File: config.mk
export PLATFORM = ihp-sg13g2
export DESIGN_NAME = rc4_key_scheduler
export DESIGN_NICKNAME = d
export VERILOG_FILES = /design/src/rtl/rc4_key_scheduler.sv
export SDC_FILE = /design/constraint.sdc
export NUM_CORES = 1
export LEC_CHECK = 0
export BUFFER_PORTS_ARGS = -buffer_cell sg13g2_buf_4
export CAP_MARGIN = 20
export CORE_UTILIZATION = 49
export DETAILED_ROUTE_END_ITERATION = 10
export HOLD_SLACK_MARGIN = 0.03
export PLACE_DENSITY = 0.82
export SYNTH_ARGS = -nofsm -noshare
export SYNTH_HDL_FRONTEND = slang
export SYNTH_SLANG_ARGS = --single-unit
File: constraint.sdc
create_clock -name clk -period 6.5 [get_ports clk]
set_clock_uncertainty 0.2 [all_clocks]
set_input_delay 0.65 -clock clk [delete_from_list [all_inputs] [get_ports clk]]
set_output_delay 0.65 -clock clk [all_outputs]
set_load 0.1 [all_outputs]
File: src/rtl/rc4_key_scheduler.sv
// Parallel RC4 key-search controller: deals consecutive 24-bit keys to a pool of
// decrypt engines, latches the first matching key/plaintext and drives the draw handshake.
module rc4_key_scheduler #(
  parameter int          NUM_ENGINES = 4,
  parameter logic [23:0] KEY_START   = 24'h000000,
  parameter logic [23:0] KEY_LAST    = 24'hFFFFFF
) (
  input  logic                       clk,
  input  logic                       reset,
  input  logic                       start,
  output logic [NUM_ENGINES-1:0]     eng_enable,
  output logic [24*NUM_ENGINES-1:0]  eng_key,
  input  logic [NUM_ENGINES-1:0]     eng_done,
  input  logic [NUM_ENGINES-1:0]     eng_match,
  input  logic [128*NUM_ENGINES-1:0] eng_plaintext,
  output logic [15:0]                key_display,
  output logic                       stopwatch_run,
  output logic                       draw_plaintext,
  input  logic                       done_drawing_plaintext,
  output logic [127:0]               plaintext_to_draw,
  output logic [23:0]                found_key,
  output logic                       found,
  output logic                       exhausted
);

  typedef enum logic [2:0] {
    IDLE      = 3'd0,
    RUN       = 3'd1,
    DRAW      = 3'd2,
    DONE      = 3'd3,
    EXHAUSTED = 3'd4
  } state_t;

  // One spare bit keeps the counter from wrapping when KEY_LAST is 24'hFFFFFF.
  localparam logic [24:0] KEY_START_EXT = {1'b0, KEY_START};
  localparam logic [24:0] KEY_LAST_EXT  = {1'b0, KEY_LAST};

  state_t                  state_r;
  logic [24:0]             next_key_r;
  logic [NUM_ENGINES-1:0]  enable_prev_r;

  logic                    keys_left_s;
  logic [NUM_ENGINES-1:0]  disp_oh_s;
  logic [NUM_ENGINES-1:0]  retire_s;
  logic                    win_s;
  logic [23:0]             win_key_s;
  logic [127:0]            win_pt_s;

  assign key_display = next_key_r[23:8];

  // Pick the lowest idle slot for dispatch and the lowest matching engine as winner.
  always_comb begin
    keys_left_s = (next_key_r <= KEY_LAST_EXT);
    disp_oh_s   = {NUM_ENGINES{1'b0}};
    retire_s    = {NUM_ENGINES{1'b0}};
    win_s       = 1'b0;
    win_key_s   = 24'h000000;
    win_pt_s    = 128'h0;
    for (int i = NUM_ENGINES - 1; i >= 0; i--) begin
      // A slot needs a full idle cycle (enable low now and last cycle) before reuse.
      if (keys_left_s && !eng_enable[i] && !enable_prev_r[i]) begin
        disp_oh_s    = {NUM_ENGINES{1'b0}};
        disp_oh_s[i] = 1'b1;
      end else begin
        disp_oh_s = disp_oh_s;
      end
      retire_s[i] = eng_enable[i] & eng_done[i] & ~eng_match[i];
      if (eng_enable[i] && eng_done[i] && eng_match[i]) begin
        win_s     = 1'b1;
        win_key_s = eng_key[24*i +: 24];
        win_pt_s  = eng_plaintext[128*i +: 128];
      end else begin
        win_s = win_s;
      end
    end
  end

  // Search FSM with registered engine controls, result latches and status flags.
  always_ff @(posedge clk or posedge reset) begin
    if (reset) begin
      state_r           <= IDLE;
      next_key_r        <= KEY_START_EXT;
      enable_prev_r     <= {NUM_ENGINES{1'b0}};
      eng_enable        <= {NUM_ENGINES{1'b0}};
      eng_key           <= {(24*NUM_ENGINES){1'b0}};
      plaintext_to_draw <= 128'h0;
      found_key         <= 24'h000000;
      stopwatch_run     <= 1'b0;
      draw_plaintext    <= 1'b0;
      found             <= 1'b0;
      exhausted         <= 1'b0;
    end else begin
      enable_prev_r <= eng_enable;
      case (state_r)
        IDLE, DONE, EXHAUSTED: begin
          if (start) begin
            state_r           <= RUN;
            next_key_r        <= KEY_START_EXT;
            found_key         <= 24'h000000;
            plaintext_to_draw <= 128'h0;
            stopwatch_run     <= 1'b1;
            draw_plaintext    <= 1'b0;
            found             <= 1'b0;
            exhausted         <= 1'b0;
          end
        end
        RUN: begin
          if (win_s) begin
            state_r           <= DRAW;
            found_key         <= win_key_s;
            plaintext_to_draw <= win_pt_s;
            eng_enable        <= {NUM_ENGINES{1'b0}};
            stopwatch_run     <= 1'b0;
            draw_plaintext    <= 1'b1;
            found             <= 1'b1;
          end else if (!keys_left_s && (eng_enable == {NUM_ENGINES{1'b0}})) begin
            state_r       <= EXHAUSTED;
            stopwatch_run <= 1'b0;
            exhausted     <= 1'b1;
          end else begin
            eng_enable <= (eng_enable & ~retire_s) | disp_oh_s;
            for (int i = 0; i < NUM_ENGINES; i++) begin
              if (disp_oh_s[i]) begin
                eng_key[24*i +: 24] <= next_key_r[23:0];
              end
            end
            if (disp_oh_s != {NUM_ENGINES{1'b0}}) begin
              next_key_r <= next_key_r + 25'd1;
            end
          end
        end
        DRAW: begin
          if (done_drawing_plaintext) begin
            state_r        <= DONE;
            draw_plaintext <= 1'b0;
          end
        end
        default: begin
          state_r        <= IDLE;
          eng_enable     <= {NUM_ENGINES{1'b0}};
          stopwatch_run  <= 1'b0;
          draw_plaintext <= 1'b0;
          found          <= 1'b0;
          exhausted      <= 1'b0;
        end
      endcase
    end
  end

endmodule

==> Word-level counts from Yosys, hierarchy flattened <==
Cells that the tools add are included.
{ "totals": {"register_bits": 288, "in_bits": 524, "output_inout_bits": 272, "elab_cells": 139} }
{ "op_classes": {"bitwise": 19, "n_mux": 47, "eq_ne": 13, "order_cmp": 1, "n_reduce_logical": 44, "n_addsub": 1} }
{ "op_table": {"columns": ["cell", "count"], "rows": [
  ["$mux 128", 6],
  ["$pmux 128 s2", 1],
  ["$mux 24", 6],
  ["$mux 25", 4],
  ["$pmux 25 s2", 1],
  ["$pmux 24 s2", 1],
  ["$add 25x1->25 const B", 1],
  ["$le 25x24->1 const B", 1],
  ["$mux 4", 6],
  ["$reduce_and 4->1", 5],
  ["$logic_and 1x1->1", 17],
  ["$reduce_and 3->1", 5],
  ["$ne 2x2->1 const B", 7],
  ["$mux 1", 12],
  ["$mux 3", 4],
  ["$pmux 1 s3", 4],
  ["$logic_not 1->1", 9],
  ["$pmux 3 s3", 1],
  ["$and 1x1->1", 8],
  ["$not 1->1", 8],
  ["$pmux 4 s2", 1],
  ["$eq 3x2->1 const B", 2],
  ["$ne 3x3->1 const B", 2],
  ["$reduce_and 5->1", 1],
  ["other kinds (12)", 12]
]} }

==> Logic depth before layout (Yosys ltp) <==
Gate-level depths: netlist of the first run.
{ "logic_depth": {"ltp_word": 12, "ltp_mapped": 13, "mapped_depth_nobuf": 6} }

==> Worst setup path before layout of the first run <==
No wires, ideal clock.
{ "synth_timing": {"path_type": "input to register", "startpoint": "input eng_match[0]", "endpoint": "register eng_key[81]", "setup_time_ps": 126, "arrival_time_ps": 1838, "slack_ps": 4335, "path_stages": 11, "path_buffers": 5, "t_required_ps": 6174, "path_cell_list": "nand3_1 buf_8 and4_1 buf_2 nand2_2 buf_4 or4_1 nor4_2 buf_8 buf_8 mux2_1"} }
{ "synth_via": {"elab_chain_cells": 4} }
{ "synth_lines": {"columns": ["item", "line_no", "source"], "rows": [
  ["from (decl)", "14", "input logic [NUM_ENGINES-1:0] eng_match,"],
  ["$logic_and 1x1->1", "68", "if (eng_enable[i] && eng_done[i] && eng_match[i]) begin"],
  ["$mux 1", "68", null],
  ["$not 1->1 (no line)", null, null],
  ["$reduce_and 4->1 (no line)", null, null],
  ["to (signal assigned)", "85", "eng_key <= {(24*NUM_ENGINES){1'b0}};"],
  ["to (signal, indexed assignment)", "124", "eng_key[24*i +: 24] <= next_key_r[23:0];"],
  ["to (decl)", "12", "output logic [24*NUM_ENGINES-1:0] eng_key,"]
]} }
Every way passes these cells.
A chain may end at the register's enable or synchronous reset.

==> Worst setup path after layout of the first run <==
{ "layout_timing": {"startpoint": "input eng_match[1]", "endpoint": "register plaintext_to_draw[17]"} }
{ "layout_via": {"elab_chain_cells": 5} }
{ "layout_lines": {"columns": ["item", "line_no", "source"], "rows": [
  ["$logic_and 1x1->1 *", "68", null],
  ["$mux 128 or $mux 1 (tied branches) (2 in series)", "68", null],
  ["$mux 128 or $ne 2x2->1 (tied branches)", null, null],
  ["$pmux 128 s2 or $reduce_and 3->1 (tied branches)", null, null],
  ["to (signal assigned)", "111", "plaintext_to_draw <= win_pt_s;"],
  ["to (decl)", "20", "output logic [127:0] plaintext_to_draw,"]
]} }
Every way passes the cells marked *; elsewhere a longest branch is shown, timed or not. The select of a mux whose other input is x is not followed.

==> results.ini, run 1 <==
[status]
outcome = finished clean

[critical_path]
end_kind = register
setup.worst_path.start_class = input port
worstPathRequired_ps = 6470
crit_fanout = 8
arrival_ps = 2850
critical_path_class = in2reg

[logic_synthesis]
syn_avg_cell_area_um2 = 18.3
syn_nets = 2100
ys_ff_latch = 288
synth_area_leaders = dfrbpq_1, mux2_1, and3_1
ys_seq_area_share_pct = 48.8
synth_ff_type = dfrbpq_1
synth_area_leader_cell = dfrbpq_1
synth_area_um2 = 28900
ys_warn_count = 1
synth_cells = 1576
yosysTopAreaCellShare_pct = 48.8
synth_cell_types = 31

[placement]
gp_congestion = 0.605
port_buffers = 795
dp_hpwl_um = 90200
place_area_um2 = 40400

[drt]
first_pass_iters = 4
wl_per_cell_um = 42.3
wl_metal4_um = 5450
viasPerCell = 6.72
drc = 0
metal2_length_um = 50000
first_iter_violations = 1364
wl_metal3_um = 49100
ant_nets = 0
detail_route.wirelength_um = 105000
vias = 16600

[finish]
drive_gt1_share_pct = 34.4
nets = 2996
fill_cells = 2439
num_antenna_cells = 0
area_growth_pct = 46.8
design_area_um2 = 42400

[cts]
htreeDepth = 3
cts_tree = done
clockBufferDepth = 3
clk_pin_slew_ps = 30
cts_setup_buffers = 0
post_cts_resized = 0
cts.sinks = 288
worstSkewPairLatency_ps = 310
cts_root_buffer = buf_8
ctsHoldBuffers = 0
cts_inserted_buffers = 45

[grt]
grt_pass1_wl_um = 145000
grt_usage_pct = 17.0
grt_pass1_vias = 16600
grt_start_max_net_pins = 9
overflow = 0
antenna_found_initial = 0

[sta]
finalCritPeriodShare_pct = 44.3
maxSlewHeadroom_pct = 75.3
fin_setup_tns_ps = 0
setup-violations-final = 0
holdWs_ps = 74.1
hold_viol_final = 0
rsz0062_at_grt = false
max_clock_freq_mhz = 347
drv_fanout = 0
worstMarginPinSlew_ps = 619
maxSlewViolCount = 0
finalCriticalPeriod_ps = 2880

[floorplan]
rows = 63
core_area_um2 = 57700
die-area_um2 = 77200
io_pins = 796
start_util_pct = 50.1
num_tap_cells = 0
die_h_um = 278
die_x_um = 278

[run]
drv_cap = 0

[hold_path]
hold_class = reg2reg

[power]
vdd_drop_max_uv = 4000
p_leak_nw = 1370
power_density_nw_per_um2 = 172

## metrics by stage
| stage | setup slack, ps | util (%) | std cells | total power, mW |
|---|---|---|---|---|
| after floorplan | 583 | - | 1576 | 4.93 |
| after global placement | 3530 | 70.0 | 2425 | 5.70 |
| after detailed placement | 3400 | 70.0 | 2425 | 5.75 |
| after CTS | 3720 | 73.5 | 2474 | 7.26 |
| after global routing | 3480 | 73.5 | 2474 | 7.49 |
| final | 3620 | 73.5 | 2474 | 7.29 |
## path summary, 6_finish.rpt
kind                       slack [ps]                      start                                 to  cells past startpoint
setup / recovery                 3620               eng_match[1]  plaintext_to_draw[17]$_DFFE_PP0P_                     10
hold / removal                     70  eng_enable[0]$_DFFE_PP0P_         enable_prev_r[0]$_DFF_PP0_                      0
setup reg to reg                 3750  eng_enable[1]$_DFFE_PP0P_  plaintext_to_draw[17]$_DFFE_PP0P_                      9
hold reg to reg                    70  eng_enable[0]$_DFFE_PP0P_         enable_prev_r[0]$_DFF_PP0_                      0
max in group asynchronous        4020                      reset         enable_prev_r[2]$_DFF_PP0_                      9
min in group asynchronous         410                      reset   plaintext_to_draw[8]$_DFFE_PP0P_                      2
## state kept, by name (all words and copies together) (netlist names), 3 cells and up
| register | flops |
|---|---|
| eng_enable | 4 |
| state_r | 3 |
| eng_key | 96 |
| next_key_r | 25 |
| found_key | 24 |
| enable_prev_r | 4 |
| plaintext_to_draw | 128 |
## placed cells by master, fill, tap and decap left out, types with 6 or more instances in the layout
master    Yosys  final
buf_8        14      9
o21ai_1     199    199
buf_16        0     40
buf_1       137    258
nand2b_1      6      6
and3_1      156    156
inv_1        18     18
buf_4        18    795
a21o_1       13     13
a21oi_1     173    173
mux2_1      243    243
nor2_1       14     14
nand4_1       6      6
dfrbpq_1    288    288
and2_1        9      9
a22oi_1     158    158
nand2_1      37     37
nor3_1        6      6
nand3_1      18     18
## worst max-delay path, stage by stage
cell	delay (ps)
buf_4	70
nand3_1	360
nand4_1	290
nand3_1	410
buf_1	270
buf_1	170
buf_1	150
buf_1	160
buf_1	170
o21ai_1	140
## cell usage after synthesis, types with 14 or more instances
| library cell | n |
|---|---|
| o21ai_1 | 199 |
| nand2_1 | 37 |
| dfrbpq_1 | 288 |
| buf_4 | 18 |
| and3_1 | 156 |
| nor2_1 | 14 |
| buf_8 | 14 |
| buf_2 | 36 |
| mux2_1 | 243 |
| buf_1 | 137 |
| a21oi_1 | 173 |
| inv_1 | 18 |
| nand3_1 | 18 |
| a22oi_1 | 158 |
## power by group
group	switching [mW]	internal, mW
registers	0.148	2.85
logic	1.91	0.859
clock network	0.531	0.992
## routing by layer
metal,vias to the layer above,global-route usage (%),share of wire (%)
Metal1,7817,-,-
Metal2,8133,40.1,48
Metal3,660,28.0,47
Metal4,10,0.976,5.2
Metal5,-,0.0718,0.16
## final cells by class
class                   count  area (um^2)  area share [%]
repair buffers           1054        13400            31.6
flip-flops and latches    288        14100            33.2
clock buffers              49         2030            4.78
multi-input cells        1065        12800            30.1
inverters                  18         98.0           0.231
## cell families (layout without fill, tap and decap cells)
| kind of cell | Yosys count | after routing | synth area share (%) |
|---|---|---|---|
| AOI/OAI and AO/OA | 545 | 545 | 18.3 |
| DFF | 288 | 288 | 48.8 |
| and+or+nand+nor | 276 | 276 | 10.6 |
| muxes | 243 | 243 | 15.3 |
| buffers and inverters | 223 | 1121 | 6.96 |
| xor gates and xnor gates | 1 | 1 | 0.0502 |
Power figures use the tool's default switching activity.
==> run 2: changes to the inputs <==
==> constraint.sdc (replaced) <==
create_clock -name clk -period 2.7 [get_ports clk]
set_clock_uncertainty 0.2 [all_clocks]
set_input_delay 0.27 -clock clk [delete_from_list [all_inputs] [get_ports clk]]
set_output_delay 0.27 -clock clk [all_outputs]
set_load 0.1 [all_outputs]
==> run 2 against run 1 <==
Net effect:
- routed wire length is 14% higher
- first-iteration DRC count increased by 38%
- sequential share of layout area decreased by 2.8 points
- clock power grew 140%
- critical endpoint is now plaintext_to_draw[45]$_DFFE_PP0P_
- largest cell class is now non-clock buffers
- highest routed layer unchanged
==> results.ini, run 2 (same netlist as run 1, synthesis figures left out) <==
[finish]
nets = 3247  ; +8.4%
multiInputGateArea_um2 = 12800  ; unchanged
drive_gt1_share_pct = 32.1  ; -2.3 points
regArea_um2 = 14100  ; unchanged
fill_cells = 1953  ; -20%
top_register = plaintext_to_draw
final_common_cell = buf_4
largest_reg_flops = 128  ; unchanged
final_cell_mix = buf_4, dfrbpq_1, buf_1, mux2_1, dlygate4sd3_1
reg_top3 = plaintext_to_draw: 128 flops, eng_key: 96 flops, next_key_r: 25 flops
area_growth_pct = 60.4

[status]
outcome = finished clean

[drt]
wl_per_cell_um = 43.8  ; +3.5%
detail_route.wirelength_um = 119000  ; +14%
first_pass_iters = 5  ; +1
drc = 0  ; unchanged
viasPerCell = 7.02  ; +4.5%
first_iter_violations = 1879  ; +38%
vias = 19100  ; +15%
ant_nets = 0  ; unchanged

[run]
drv_cap = 0  ; unchanged

[floorplan]
rows = 63  ; unchanged
die_x_um = 278  ; unchanged
num_tap_cells = 0  ; unchanged
core_area_um2 = 57700  ; unchanged
start_util_pct = 50.1  ; unchanged
die-area_um2 = 77200  ; unchanged
die_h_um = 278  ; unchanged
io_pins = 796  ; unchanged

[cts]
cts_inserted_buffers = 45  ; unchanged
clk_pin_slew_ps = 30  ; about the same
cts_setup_buffers = 0  ; unchanged
clockBufferDepth = 3  ; unchanged
cts_root_buffer = buf_8
worstSkewPairLatency_ps = 300  ; about the same
htreeDepth = 3  ; unchanged
cts_tree = done
post_cts_resized = 0  ; unchanged
ctsHoldBuffers = 217  ; +217
cts.sinks = 288  ; unchanged

[grt]
grt_pass1_vias = 18500  ; +11%
grt_start_max_net_pins = 9  ; unchanged
grt_pass1_wl_um = 166000  ; +14%
grt_usage_pct = 19.4  ; +2.4 points
antenna_found_initial = 0  ; unchanged
overflow = 0  ; unchanged

[placement]
port_buffers = 795  ; unchanged
dp_hpwl_um = 89800  ; -0.40%
gp_congestion = 0.617  ; +1.9%

[sta]
fin_setup_tns_ps = 0  ; unchanged
finalCriticalPeriod_ps = 2590
setup-violations-final = 0  ; unchanged
max_clock_freq_mhz = 386
worstMarginPinSlew_ps = 541  ; -77.7 ps
holdWs_ps = 69.4  ; -4.77 ps
maxSlewViolCount = 0  ; unchanged
hold_viol_final = 0  ; unchanged
maxSlewHeadroom_pct = 78.4  ; +3.1 points
rsz0062_at_grt = false
drv_fanout = 0  ; unchanged
finalCritPeriodShare_pct = 95.9

[power]
power_density_nw_per_um2 = 398  ; +130%
vdd_drop_max_uv = 6190  ; +54%
p_leak_nw = 1260  ; -8.0%

[critical_path]
worstPathRequired_ps = 2700  ; -3770 ps
end_kind = register
setup.worst_path.start_class = register
crit_fanout = 8  ; unchanged
critical_path_class = reg2reg
arrival_ps = 2580  ; -270 ps

[hold_path]
hold_class = in2reg

run 2: changes by cell type in the layout (fill, tap and decap cells not counted):
| cell | before | now |
|---|---|---|
| buf_1 | 258 | 268 |
| inv_4 | 0 | 1 |
| buf_2 | 1 | 16 |
| antennanp | 0 | 1 |
| dlygate4sd3_1 | 0 | 218 |
| buf_8 | 9 | 13 |
| inv_1 | 18 | 17 |
| buf_4 | 795 | 799 |
run 2: power breakdown:
group	total (mW)	switching [mW]	internal [mW]
logic	7.55	4.92	2.63
registers	7.23	0.382	6.85
clock network	3.68	1.29	2.39
total	18.5	6.59	11.9
run 2: routing by layer:
layer / share of wire (%) / global-route usage [%] / up-vias / routed length [um]
Metal5: 1.0 / 0.471 / - / 1200
Metal4: 10 / 3.17 / 63 / 12000
Metal3: 44 / 30.0 / 1438 / 52600
Metal2: 45 / 45.9 / 9310 / 53700
Metal1: - / - / 8326 / -
run 2: cell type report:
type	instances	share of cell area, %
sequential	288	30.4
clock buffer	49	4.37
inverter	18	0.223
antenna	1	0.0117
multi-input combinational	1065	27.6
timing repair buffer	1305	37.4
run 2: path summary, 6_finish.rpt:
| kind | start | endpoint | slack [ps] | depth (start not counted) |
|---|---|---|---|---|
| worst max-delay path | state_r[0]$_DFFE_PP0P_ | plaintext_to_draw[45]$_DFFE_PP0P_ | 110 | 10 |
| worst min-delay path | eng_plaintext[492] | plaintext_to_draw[108]$_DFFE_PP0P_ | 70 | 4 |
| worst max register to register | state_r[0]$_DFFE_PP0P_ | plaintext_to_draw[45]$_DFFE_PP0P_ | 110 | 10 |
| worst min register to register | eng_enable[0]$_DFFE_PP0P_ | enable_prev_r[0]$_DFF_PP0_ | 70 | 0 |
| max in group asynchronous | reset | plaintext_to_draw[89]$_DFFE_PP0P_ | 1420 | 6 |
| min in group asynchronous | reset | plaintext_to_draw[32]$_DFFE_PP0P_ | 150 | 3 |
run 2: per-stage QoR:
stage	cell area [um^2]	utilization [%]	instances	power, mW	setup WS [ps]
global route	46400	80.3	2725	18.9	0.306
CTS	46300	80.3	2724	18.1	262
finish	46400	80.3	2726	18.5	111
floorplan	28900	-	1576	11.8	619
detailed placement	40800	70.6	2458	13.9	519
global placement	40800	70.6	2458	13.8	585
run 2: worst max-delay path: stages, from the launching register on:
cell and delay [ps]:
dfrbpq_1 260, nor2b_2 210, nand2_1 90, buf_1 160
nor2_1 250, buf_2 200, buf_1 210, buf_1 250
a22oi_1 170, o21ai_1 70, dlygate4sd3_1 400
